## config.mk

```make
export PLATFORM = ihp-sg13g2
export DESIGN_NAME = ps2_move_decoder
export DESIGN_NICKNAME = d
export VERILOG_FILES = /design/src/rtl/tetris_input_pkg.sv /design/src/rtl/ps2_frame_rx.sv /design/src/rtl/ps2_move_decoder.sv
export SDC_FILE = /design/constraint.sdc
export NUM_CORES = 1
export LEC_CHECK = 0
export BUFFER_PORTS_ARGS = -buffer_cell sg13g2_buf_4
export CAP_MARGIN = 20
export CORE_MARGIN = 20
export CORE_UTILIZATION = 53
export DETAILED_ROUTE_END_ITERATION = 10
export PLACE_DENSITY_LB_ADDON = 0.08
export SETUP_SLACK_MARGIN = 0.3
export SYNTH_ARGS = -nofsm -noshare
export SYNTH_HDL_FRONTEND = slang
export SYNTH_SLANG_ARGS = --single-unit
export TNS_END_PERCENT = 10
```

## constraint.sdc

```tcl
create_clock -name CLOCK_50 -period 1.95 [get_ports CLOCK_50]
set_input_delay 0.585 -clock CLOCK_50 [delete_from_list [all_inputs] [get_ports CLOCK_50]]
set_output_delay 0.585 -clock CLOCK_50 [all_outputs]
set_load 0.01 [all_outputs]
```

## src/rtl/tetris_input_pkg.sv

```systemverilog
// Shared definitions for the PS/2 keyboard input path: scan codes, the
// frame-receiver state encoding and the frame parity check.
package tetris_input_pkg;

    localparam logic [7:0] SC_EXT   = 8'hE0;
    localparam logic [7:0] SC_BRK   = 8'hF0;
    localparam logic [7:0] SC_LEFT  = 8'h6B;
    localparam logic [7:0] SC_RIGHT = 8'h74;
    localparam logic [7:0] SC_UP    = 8'h75;
    localparam logic [7:0] SC_DOWN  = 8'h72;
    localparam logic [7:0] SC_SPACE = 8'h29;

    // Move vector bit positions: {left, right, rotate, soft_drop, hard_drop}
    localparam logic [4:0] MV_NONE  = 5'b00000;
    localparam logic [4:0] MV_LEFT  = 5'b10000;
    localparam logic [4:0] MV_RIGHT = 5'b01000;
    localparam logic [4:0] MV_ROT   = 5'b00100;
    localparam logic [4:0] MV_SOFT  = 5'b00010;
    localparam logic [4:0] MV_HARD  = 5'b00001;

    typedef enum logic [1:0] {
        ST_IDLE   = 2'd0,
        ST_DATA   = 2'd1,
        ST_PARITY = 2'd2,
        ST_STOP   = 2'd3
    } frame_state_e;

    function automatic logic odd_parity_ok(input logic [7:0] data, input logic par);
        return ^{data, par};
    endfunction

endpackage

```

## src/rtl/ps2_frame_rx.sv

```systemverilog
// PS/2 device-to-host frame receiver: pin synchronizers, clock glitch filter,
// 11-bit frame FSM with parity/stop validation and a mid-frame timeout.
module ps2_frame_rx
    import tetris_input_pkg::*;
#(
    parameter int unsigned FILTER_LEN     = 8,
    parameter int unsigned TIMEOUT_CYCLES = 50000
) (
    input  logic       clk,
    input  logic       rst,
    input  logic       ps2_clk,
    input  logic       ps2_dat,
    output logic       byte_valid,
    output logic [7:0] byte_data,
    output logic       frame_err
);

    localparam int unsigned     TMO_W     = $clog2(TIMEOUT_CYCLES + 1);
    localparam logic [7:0]      FILT_LAST = 8'(FILTER_LEN - 1);
    localparam logic [TMO_W-1:0] TMO_LAST = TMO_W'(TIMEOUT_CYCLES - 1);
    localparam logic [TMO_W-1:0] TMO_ONE  = TMO_W'(1);
    localparam logic [TMO_W-1:0] TMO_ZERO = TMO_W'(0);

    logic             clk_meta_r, clk_sync_r, dat_meta_r, dat_sync_r;
    logic             filt_clk_r, fall_r;
    logic [7:0]       filt_cnt_r;
    frame_state_e     state_r, state_next_s;
    logic [7:0]       shift_r, byte_data_r;
    logic [2:0]       bit_cnt_r;
    logic             par_r, byte_valid_r, frame_err_r;
    logic [TMO_W-1:0] tmo_cnt_r;
    logic             timeout_s, good_s, bad_s;

    // Two-flop synchronizers, idle-high like the bus
    always_ff @(posedge clk or posedge rst) begin
        if (rst) begin
            clk_meta_r <= 1'b1;
            clk_sync_r <= 1'b1;
            dat_meta_r <= 1'b1;
            dat_sync_r <= 1'b1;
        end else begin
            clk_meta_r <= ps2_clk;
            clk_sync_r <= clk_meta_r;
            dat_meta_r <= ps2_dat;
            dat_sync_r <= dat_meta_r;
        end
    end

    // Glitch filter: follow the bus clock only after FILTER_LEN differing samples
    always_ff @(posedge clk or posedge rst) begin
        if (rst) begin
            filt_clk_r <= 1'b1;
            filt_cnt_r <= 8'd0;
            fall_r     <= 1'b0;
        end else if (clk_sync_r != filt_clk_r) begin
            if (filt_cnt_r == FILT_LAST) begin
                filt_clk_r <= clk_sync_r;
                filt_cnt_r <= 8'd0;
                fall_r     <= ~clk_sync_r;
            end else begin
                filt_cnt_r <= filt_cnt_r + 8'd1;
                fall_r     <= 1'b0;
            end
        end else begin
            filt_cnt_r <= 8'd0;
            fall_r     <= 1'b0;
        end
    end

    assign timeout_s = (state_r != ST_IDLE) && !fall_r && (tmo_cnt_r == TMO_LAST);

    // Frame state register
    always_ff @(posedge clk or posedge rst) begin
        if (rst) begin
            state_r <= ST_IDLE;
        end else begin
            state_r <= state_next_s;
        end
    end

    // Frame next-state logic; a bad start bit simply leaves the FSM idle
    always_comb begin
        state_next_s = state_r;
        if (timeout_s) begin
            state_next_s = ST_IDLE;
        end else if (fall_r) begin
            case (state_r)
                ST_IDLE:   state_next_s = dat_sync_r ? ST_IDLE : ST_DATA;
                ST_DATA:   state_next_s = (bit_cnt_r == 3'd7) ? ST_PARITY : ST_DATA;
                ST_PARITY: state_next_s = ST_STOP;
                ST_STOP:   state_next_s = ST_IDLE;
                default:   state_next_s = ST_IDLE;
            endcase
        end else begin
            state_next_s = state_r;
        end
    end

    // Frame verdict on the stop-bit edge or on timeout
    always_comb begin
        good_s = 1'b0;
        bad_s  = 1'b0;
        if (timeout_s) begin
            bad_s = 1'b1;
        end else if (fall_r && (state_r == ST_STOP)) begin
            good_s = dat_sync_r && odd_parity_ok(shift_r, par_r);
            bad_s  = !(dat_sync_r && odd_parity_ok(shift_r, par_r));
        end else begin
            good_s = 1'b0;
            bad_s  = 1'b0;
        end
    end

    // Bit capture and registered frame results
    always_ff @(posedge clk or posedge rst) begin
        if (rst) begin
            shift_r      <= 8'd0;
            bit_cnt_r    <= 3'd0;
            par_r        <= 1'b0;
            byte_data_r  <= 8'd0;
            byte_valid_r <= 1'b0;
            frame_err_r  <= 1'b0;
        end else begin
            byte_valid_r <= good_s;
            frame_err_r  <= bad_s;
            if (good_s) begin
                byte_data_r <= shift_r;
            end
            if (fall_r) begin
                case (state_r)
                    ST_IDLE:   bit_cnt_r <= 3'd0;
                    ST_DATA: begin
                        shift_r   <= {dat_sync_r, shift_r[7:1]};
                        bit_cnt_r <= bit_cnt_r + 3'd1;
                    end
                    ST_PARITY: par_r <= dat_sync_r;
                    default:   bit_cnt_r <= bit_cnt_r;
                endcase
            end
        end
    end

    // Mid-frame inactivity counter, restarted by every consumed clock fall
    always_ff @(posedge clk or posedge rst) begin
        if (rst) begin
            tmo_cnt_r <= TMO_ZERO;
        end else if (fall_r || timeout_s || (state_r == ST_IDLE)) begin
            tmo_cnt_r <= TMO_ZERO;
        end else begin
            tmo_cnt_r <= tmo_cnt_r + TMO_ONE;
        end
    end

    assign byte_valid = byte_valid_r;
    assign byte_data  = byte_data_r;
    assign frame_err  = frame_err_r;

endmodule

```

## src/rtl/ps2_move_decoder.sv

```systemverilog
// PS/2 keyboard to Tetris move strobes: frame receiver plus E0/F0 prefix
// decoder producing one-cycle move pulses.
module ps2_move_decoder
    import tetris_input_pkg::*;
#(
    parameter int unsigned FILTER_LEN     = 8,
    parameter int unsigned TIMEOUT_CYCLES = 50000
) (
    input  logic       CLOCK_50,
    input  logic       reset,
    input  logic       PS2_CLK,
    input  logic       PS2_DAT,
    output logic       byte_valid,
    output logic [7:0] byte_data,
    output logic       frame_err,
    output logic       move_left,
    output logic       move_right,
    output logic       rotate,
    output logic       soft_drop,
    output logic       hard_drop
);

    logic       rx_valid_s, rx_err_s;
    logic [7:0] rx_byte_s;
    logic       ext_r, brk_r;
    logic [4:0] move_s, move_r;

    ps2_frame_rx #(
        .FILTER_LEN     (FILTER_LEN),
        .TIMEOUT_CYCLES (TIMEOUT_CYCLES)
    ) u_rx (
        .clk        (CLOCK_50),
        .rst        (reset),
        .ps2_clk    (PS2_CLK),
        .ps2_dat    (PS2_DAT),
        .byte_valid (rx_valid_s),
        .byte_data  (rx_byte_s),
        .frame_err  (rx_err_s)
    );

    // Prefix flags: any final byte or a bad frame ends the current sequence
    always_ff @(posedge CLOCK_50 or posedge reset) begin
        if (reset) begin
            ext_r <= 1'b0;
            brk_r <= 1'b0;
        end else if (rx_err_s) begin
            ext_r <= 1'b0;
            brk_r <= 1'b0;
        end else if (rx_valid_s) begin
            case (rx_byte_s)
                SC_EXT: ext_r <= 1'b1;
                SC_BRK: brk_r <= 1'b1;
                default: begin
                    ext_r <= 1'b0;
                    brk_r <= 1'b0;
                end
            endcase
        end
    end

    // Make-code lookup; the extended flag must match for a code to count
    always_comb begin
        move_s = MV_NONE;
        if (rx_valid_s && !brk_r) begin
            case ({ext_r, rx_byte_s})
                {1'b1, SC_LEFT}:  move_s = MV_LEFT;
                {1'b1, SC_RIGHT}: move_s = MV_RIGHT;
                {1'b1, SC_UP}:    move_s = MV_ROT;
                {1'b1, SC_DOWN}:  move_s = MV_SOFT;
                {1'b0, SC_SPACE}: move_s = MV_HARD;
                default:          move_s = MV_NONE;
            endcase
        end else begin
            move_s = MV_NONE;
        end
    end

    // Registered move strobes
    always_ff @(posedge CLOCK_50 or posedge reset) begin
        if (reset) begin
            move_r <= MV_NONE;
        end else begin
            move_r <= move_s;
        end
    end

    assign byte_valid = rx_valid_s;
    assign byte_data  = rx_byte_s;
    assign frame_err  = rx_err_s;
    assign move_left  = move_r[4];
    assign move_right = move_r[3];
    assign rotate     = move_r[2];
    assign soft_drop  = move_r[1];
    assign hard_drop  = move_r[0];

endmodule

```

==> results of run 1 <==
-- how the worst min path moves through the flow --
stage / from / to / cells after the start
2_1_floorplan: u_rx.clk_meta_r / u_rx.clk_sync_r / 0
3_3_place_gp: u_rx.dat_meta_r / u_rx.dat_sync_r / 0
3_5_place_dp: u_rx.dat_meta_r / u_rx.dat_sync_r / 0
4_1_cts: u_rx.dat_meta_r / u_rx.dat_sync_r / 0
5_1_grt: u_rx.dat_meta_r / u_rx.dat_sync_r / 0
6_report: u_rx.dat_meta_r / u_rx.dat_sync_r / 0
-- worst reg2reg max path, stage by stage, from the launching register on --
cell and delay, ps:
dfrbpq_1 220, and4_1 230, nand4_1 160, nor2_1 120, or2_1 180, buf_1 190, nor2_1 70
-- where the power goes --
part | total (mW) | internal, mW | switching (mW)
Sequential | 1.78 | 1.75 | 0.0246
Clock | 0.951 | 0.622 | 0.330
Combinational | 0.100 | 0.0373 | 0.0630
Total | 2.83 | 2.41 | 0.417
-- routing by layer --
layer / wire length [µm] / global-route usage
Metal2: 3430 / 0.133
Metal3: 2710 / 0.0800
Metal4: 70 / 0
Metal5: 0 / 0
-- flip-flops by register name (all words and copies together) (netlist names), 2 cells and up --
register and cells:
u_rx.filt_cnt_r 8, u_rx.byte_data 8, u_rx.bit_cnt_r 3, u_rx.state_r 2
u_rx.shift_r 8, u_rx.tmo_cnt_r 16, move_r 5
-- layout make-up --
class,instances,area [µm²]
inverter,12,67.1
sequential,61,2990
timing repair buffer,33,370
multi-input combinational,171,1830
clock inverter,3,16.3
clock buffer,17,392
fill,450,3490
-- cells by family (layout without fill, tap and decap cells) --
group                     Yosys count  in the layout  share of synthesized area
muxes                              18             18                     0.0651
and+or+nand+nor                   104            104                      0.178
xor gates and xnor gates           31             31                     0.0898
buffers and inverters              19             65                     0.0380
DFF                                61             61                      0.596
AOI/OAI and AO/OA                  18             18                     0.0333
-- through the flow --
step | utilization | cells
6_report | 0.619 | 297
5_1_grt | 0.619 | 297
4_1_cts | 0.619 | 297
3_5_place_dp | 0.574 | 277
3_3_place_gp | 0.574 | 277
2_1_floorplan | - | 251
-- cells in the final DEF, fill, tap and decap left out, drive strengths merged, types with 4 or more instances in the layout --
cell / count
nand4: 7
xor2: 18
buf: 50
nor3: 5
a21oi: 4
nor2b: 7
nand2: 21
inv: 15
nand3: 9
mux2: 18
nor2: 37
xnor2: 13
o21ai: 13
dfrbpq: 61
==> results_dict.tcl, run 1 <==
set metrics [dict create \
    grt_pass1_vias 1848 \
    cts_h_tree_depth 4 \
    worst_slew_pin_slew_ps 325 \
    vias_per_cell 5.78 \
    place_ws_ps 628 \
    antenna_cells 0 \
    setup_viol 0 \
    cp.required_ps 1360 \
    total_count_of_max_transition_violations_in_the_final_report 0 \
    die-area_mm2 0.0188 \
    num_io_pins 19 \
    vias 1716 \
    ff2ff_path_depth 6 \
    yosys.cell_count.top_type "dfrbpq_1" \
    worstPathMaxFanout 7 \
    cp.buffers_inverters 1 \
    leakagePower_nw 254 \
    postCtsSetupRepairBufs 0 \
    chipWidth_um 137 \
    tap-cell-count 0 \
    violations "max-fanout violations" \
    drt-wirelength-per-cell_um 20.9 \
    first_pass_iters 4 \
    clock_sinks 61 \
    worst_r2r_setup_slack_ps 650 \
    fin_worst_skew_ps 14.3 \
    ys_warn_count 1 \
    rsz0062_at_grt "no" \
    postSynthAreaPerCell_um2 20.0 \
    report.final.hold_viol_count 0 \
    area_growth_pct 13.1 \
    critPathSlowestCell "dfrbpq_1" \
    post-route-period-util 0.677 \
    die_h_um 137 \
    share_of_the_synthesized_area_in_the_top_cell_type 0.596 \
    timing.critical_path.cells "buf_4" \
    cts_tree "built" \
    max_clk_rate_mhz 758 \
    ir_worst_vdd_uv 3180 \
    global_route.overflow_total 0 \
    gpl.final_weighted_congestion 0.489 \
    cp-endpoint "byte_data[4]" \
    timing.rr.start "u_rx.tmo_cnt_r[0]" \
    placedInstanceArea_mm2 0.00526 \
    timing.final.ws_setup_ps 630 \
    synth_flop_cell "dfrbpq_1" \
    drv_fanout 1 \
    finalInstanceArea_mm2 0.00567 \
    grt_use_total 0.0515 \
    cts_buffer_depth 2 \
    largest_net_degree_at_the_start_of_global_routing 17 \
    worst_setup_path_startpoint "u_rx.byte_data[4]" \
    cp-end-kind "output pin" \
    critical_path_arrival_ps 730 \
    power_density_mw_per_mm2 499 \
    hold_path.class "register to register" \
    critical_path_class "register to output pin" \
    fin_crit_ps 1320 \
    yosysSeqAreaShare 0.596 \
    top_post_synthesis_cells_by_area "dfrbpq_1 60%, mux2_1 6.5%, nor2_1 5.2%, xor2_1 5.2%, xnor2_1 3.8%" \
    final_layout_size_suffix_gt1_frac 0.125 \
    detail_route.iter0.violations 63 \
    cts_buffers 17 \
    post_cts_resize_count 0 \
    post-route-drc-count 0 \
    synth.cells.most_frequent "61 x dfrbpq_1, 36 x nor2_1, 21 x nand2_1, 18 x mux2_1, 18 x xor2_1" \
    core_region_area_mm2 0.00916 \
    post-layout-total-power_mw 2.83 \
    start_util 0.547 \
    clkLatencyLatePin_ps 340 \
    fin_setup_tns_ps 0 \
    cell_class_contributing_the_biggest_share_of_worst_path_delay "flip-flops" \
    synth.largest_area_cell "dfrbpq_1" \
    status "finished, violations left" \
    r2r-end "u_rx.tmo_cnt_r[3]" \
    grt_antenna_before_repair 0 \
    finalHoldWorstSlack_ps 193 \
    start_kind "register" \
    synth-seq-cells 61 \
    path_depth 1 \
    synthCells 251 \
    max_cap_viol_count 0 \
    worst_path_largest_cell_delay_ps 260 \
    ctsRootBufferMaster "buf_4" \
    port-buffer-count 18 \
    num_rows 25 \
    cts.reportedPaths.clkPinSlew_ps 30 \
    synth_nets 255 \
    synth_area_mm2 0.00501 \
    nNetsFinal 300 \
    timing.slew.headroom 0.870 \
    dpl.hpwl_um 4630 \
    grt_first_pass_wirelength_um 10800 \
    routed_wl_um 6210 \
    synth.lib_cells_used.distinct 26 \
    cts_hold_repair.buffers 0 \
    ant_nets 0 \
]
Power figures use the tool's default switching activity.
==> inputs of run 2 (changes only) <==
Settings changed: CORE_UTILIZATION 53 to 55.
Clock period 1.95 ns to 1.26 ns, I/O delays scaled along.
==> run 2 against run 1 <==
  * Clock power is 56% higher
  * Cell area is 3.1% higher
  * Setup slack worse by 570 ps
  * Critical path depth is 5 higher
  * Non-clock buffer count is 15 higher
  * Combinational power is 69% higher
  * Largest cell class unchanged
  * Via count is 3.0% higher
  * Global-route usage is 0.38 points higher
  * Die area is 2.6% lower
  * Register-to-register slack worse by 590 ps
  * The flow still finishes with violations (max-fanout violations)
  * Clock-buffer cell count stayed put
==> results_dict.tcl, run 2 (synthesis results as in run 1) <==
set metrics [dict create \
    final_layout_size_suffix_gt1_frac 0.163 \
    core_region_area_mm2 0.00862 \
    cts_buffers 17 \
    ctsRootBufferMaster "buf_4" \
    max_clk_rate_mhz 836 \
    start_kind "register" \
    leakagePower_nw 212 \
    cts_buffer_depth 2 \
    fin_crit_ps 1200 \
    detail_route.iter0.violations 86 \
    grt_antenna_before_repair 0 \
    critPathSlowestCell "mux2_2" \
    area_growth_pct 16.6 \
    post-layout-total-power_mw 4.40 \
    start_util 0.581 \
    die_h_um 135 \
    power_density_mw_per_mm2 753 \
    worst_slew_pin_slew_ps 298 \
    tap-cell-count 0 \
    power.share.switching 0.149 \
    power.internal_mw 3.74 \
    ir_worst_vdd_uv 15500 \
    worstPathMaxFanout 8 \
    cts.reportedPaths.clkPinSlew_ps 30 \
    gpl.final_weighted_congestion 0.477 \
    cts_h_tree_depth 4 \
    combPwrFrac 0.038 \
    dpl.hpwl_um 4970 \
    violations "max-fanout violations" \
    report.final.hold_viol_count 0 \
    setup_viol 0 \
    routed_wl_um 6770 \
    largest-register "u_rx.tmo_cnt_r" \
    routed-wl-metal4_um 27 \
    status "finished, violations left" \
    fin_setup_tns_ps 0 \
    ant_nets 0 \
    cp-end-kind "register" \
    max_cap_viol_count 0 \
    route.layer.metal2.wl_um 3890 \
    critical_path_arrival_ps 1410 \
    power.switching_mw 0.657 \
    clkLatencyLatePin_ps 330 \
    routed-wl-metal3_um 2850 \
    chipWidth_um 135 \
    timing.slew.headroom 0.881 \
    layout_commonest_cell "dfrbpq_1" \
    critical_path_class "register to register" \
    hold_path.class "input pin to register" \
    timing.critical_path.cells "xnor2_1 > xnor2_1 > xnor2_1 > mux2_2 > buf_8 > mux2_1" \
    die-area_mm2 0.0184 \
    rsz0062_at_grt "yes" \
    largest_register_ffs 16 \
    seqPwrFrac 0.625 \
    grt_first_pass_wirelength_um 11100 \
    cts_tree "built" \
    fin_worst_skew_ps 2.87 \
    vias 1768 \
    drv_fanout 1 \
    port-buffer-count 18 \
    final_util 0.678 \
    clock_sinks 61 \
    total_count_of_max_transition_violations_in_the_final_report 0 \
    worst_path_largest_cell_delay_ps 230 \
    vias_per_cell 5.67 \
    final_cell_mix "57 x dfrbpq_1, 36 x nor2_1, 21 x nand2_1, 21 x buf_4, 21 x buf_1" \
    grt_pass1_vias 1853 \
    cts_hold_repair.buffers 0 \
    critical_path.most_common_cell "xnor2_1" \
    global_route.overflow_total 0 \
    nNetsFinal 315 \
    p_clk_frac 0.337 \
    antenna_cells 0 \
    num_io_pins 19 \
    first_pass_iters 4 \
    largest_net_degree_at_the_start_of_global_routing 17 \
    post-route-period-util 0.949 \
    post-route-drc-count 0 \
    num_rows 24 \
    drt-wirelength-per-cell_um 21.7 \
    cp.required_ps 1470 \
    grt_use_total 0.0554 \
    nFillCells 398 \
]
-- run 2: cell types whose count changed in the layout (fill, tap and decap cells not counted) --
cell	before	now
dfrbpq_2	0	4
mux2_1	18	17
dfrbpq_1	61	57
buf_4	19	21
buf_8	16	18
buf_1	15	21
buf_2	0	5
inv_4	0	1
inv_2	1	0
mux2_2	0	1
-- run 2: routing by layer --
layer	track usage	up-vias	share of wire
Metal1	-	1008	-
Metal5	0	-	0
Metal2	0.146	751	0.57
Metal4	0	0	0.0040
Metal3	0.0833	9	0.42
-- run 2: final cells by class --
cell class / instances / area, µm² / share of cell area
Clock buffer: 17 / 392 / 0.0670
Clock inverter: 3 / 16.3 / 0.00279
Multi-Input combinational cell: 171 / 1840 / 0.314
Sequential cell: 61 / 3000 / 0.512
Inverter: 12 / 70.8 / 0.0121
Timing Repair Buffer: 48 / 535 / 0.0916
-- run 2: per-stage QoR --
stage | instances | hold WS (ps) | worst slack (ps) | area (µm²)
2_1_floorplan | 251 | 184 | 157 | 5020
5_1_grt | 312 | 150 | -9.23 | 5850
3_3_place_gp | 285 | 188 | 110 | 5360
4_1_cts | 310 | 162 | 90.9 | 5830
6_report | 312 | 172 | 63.9 | 5850
3_5_place_dp | 286 | 196 | 39.3 | 5370
-- run 2: worst paths after layout --
| path | startpoint | end | slack, ps | depth (start not counted) |
|---|---|---|---|---|
| max in group asynchronous | reset | u_rx.tmo_cnt_r[8] | 520 | 5 |
| worst min-delay path | PS2_CLK | u_rx.clk_meta_r | 170 | 2 |
| min in group asynchronous | reset | u_rx.shift_r[6] | 280 | 2 |
| worst max-delay path | u_rx.shift_r[0] | u_rx.byte_data[3] | 60 | 6 |
| worst min register to register | u_rx.dat_meta_r | u_rx.dat_sync_r | 200 | 0 |
| worst max register to register | u_rx.shift_r[0] | u_rx.byte_data[3] | 60 | 6 |
-- run 2: power groups by stage --
stage	clock [mW]	sequential [mW]	combinational, mW
after CTS	1.52	2.75	0.174
after detailed placement	0	2.77	0.172
after floorplan	0	2.76	0.142
after global placement	0	2.77	0.167
after global routing	1.60	2.75	0.191
final	1.48	2.75	0.169
-- run 2: repair_timing --
item                                    CTS  global route
endpoints found under the setup margin   48            54
pin swaps                                 4             3
setup buffers                             4             2
resized for setup                         5             2
-- run 2: critical path: cells and delay by family, from the launching register on --
kind,cells,cell delay [ps]
flops,1,200
xor+xnor,3,420
mux,2,360
buf+inv,1,100
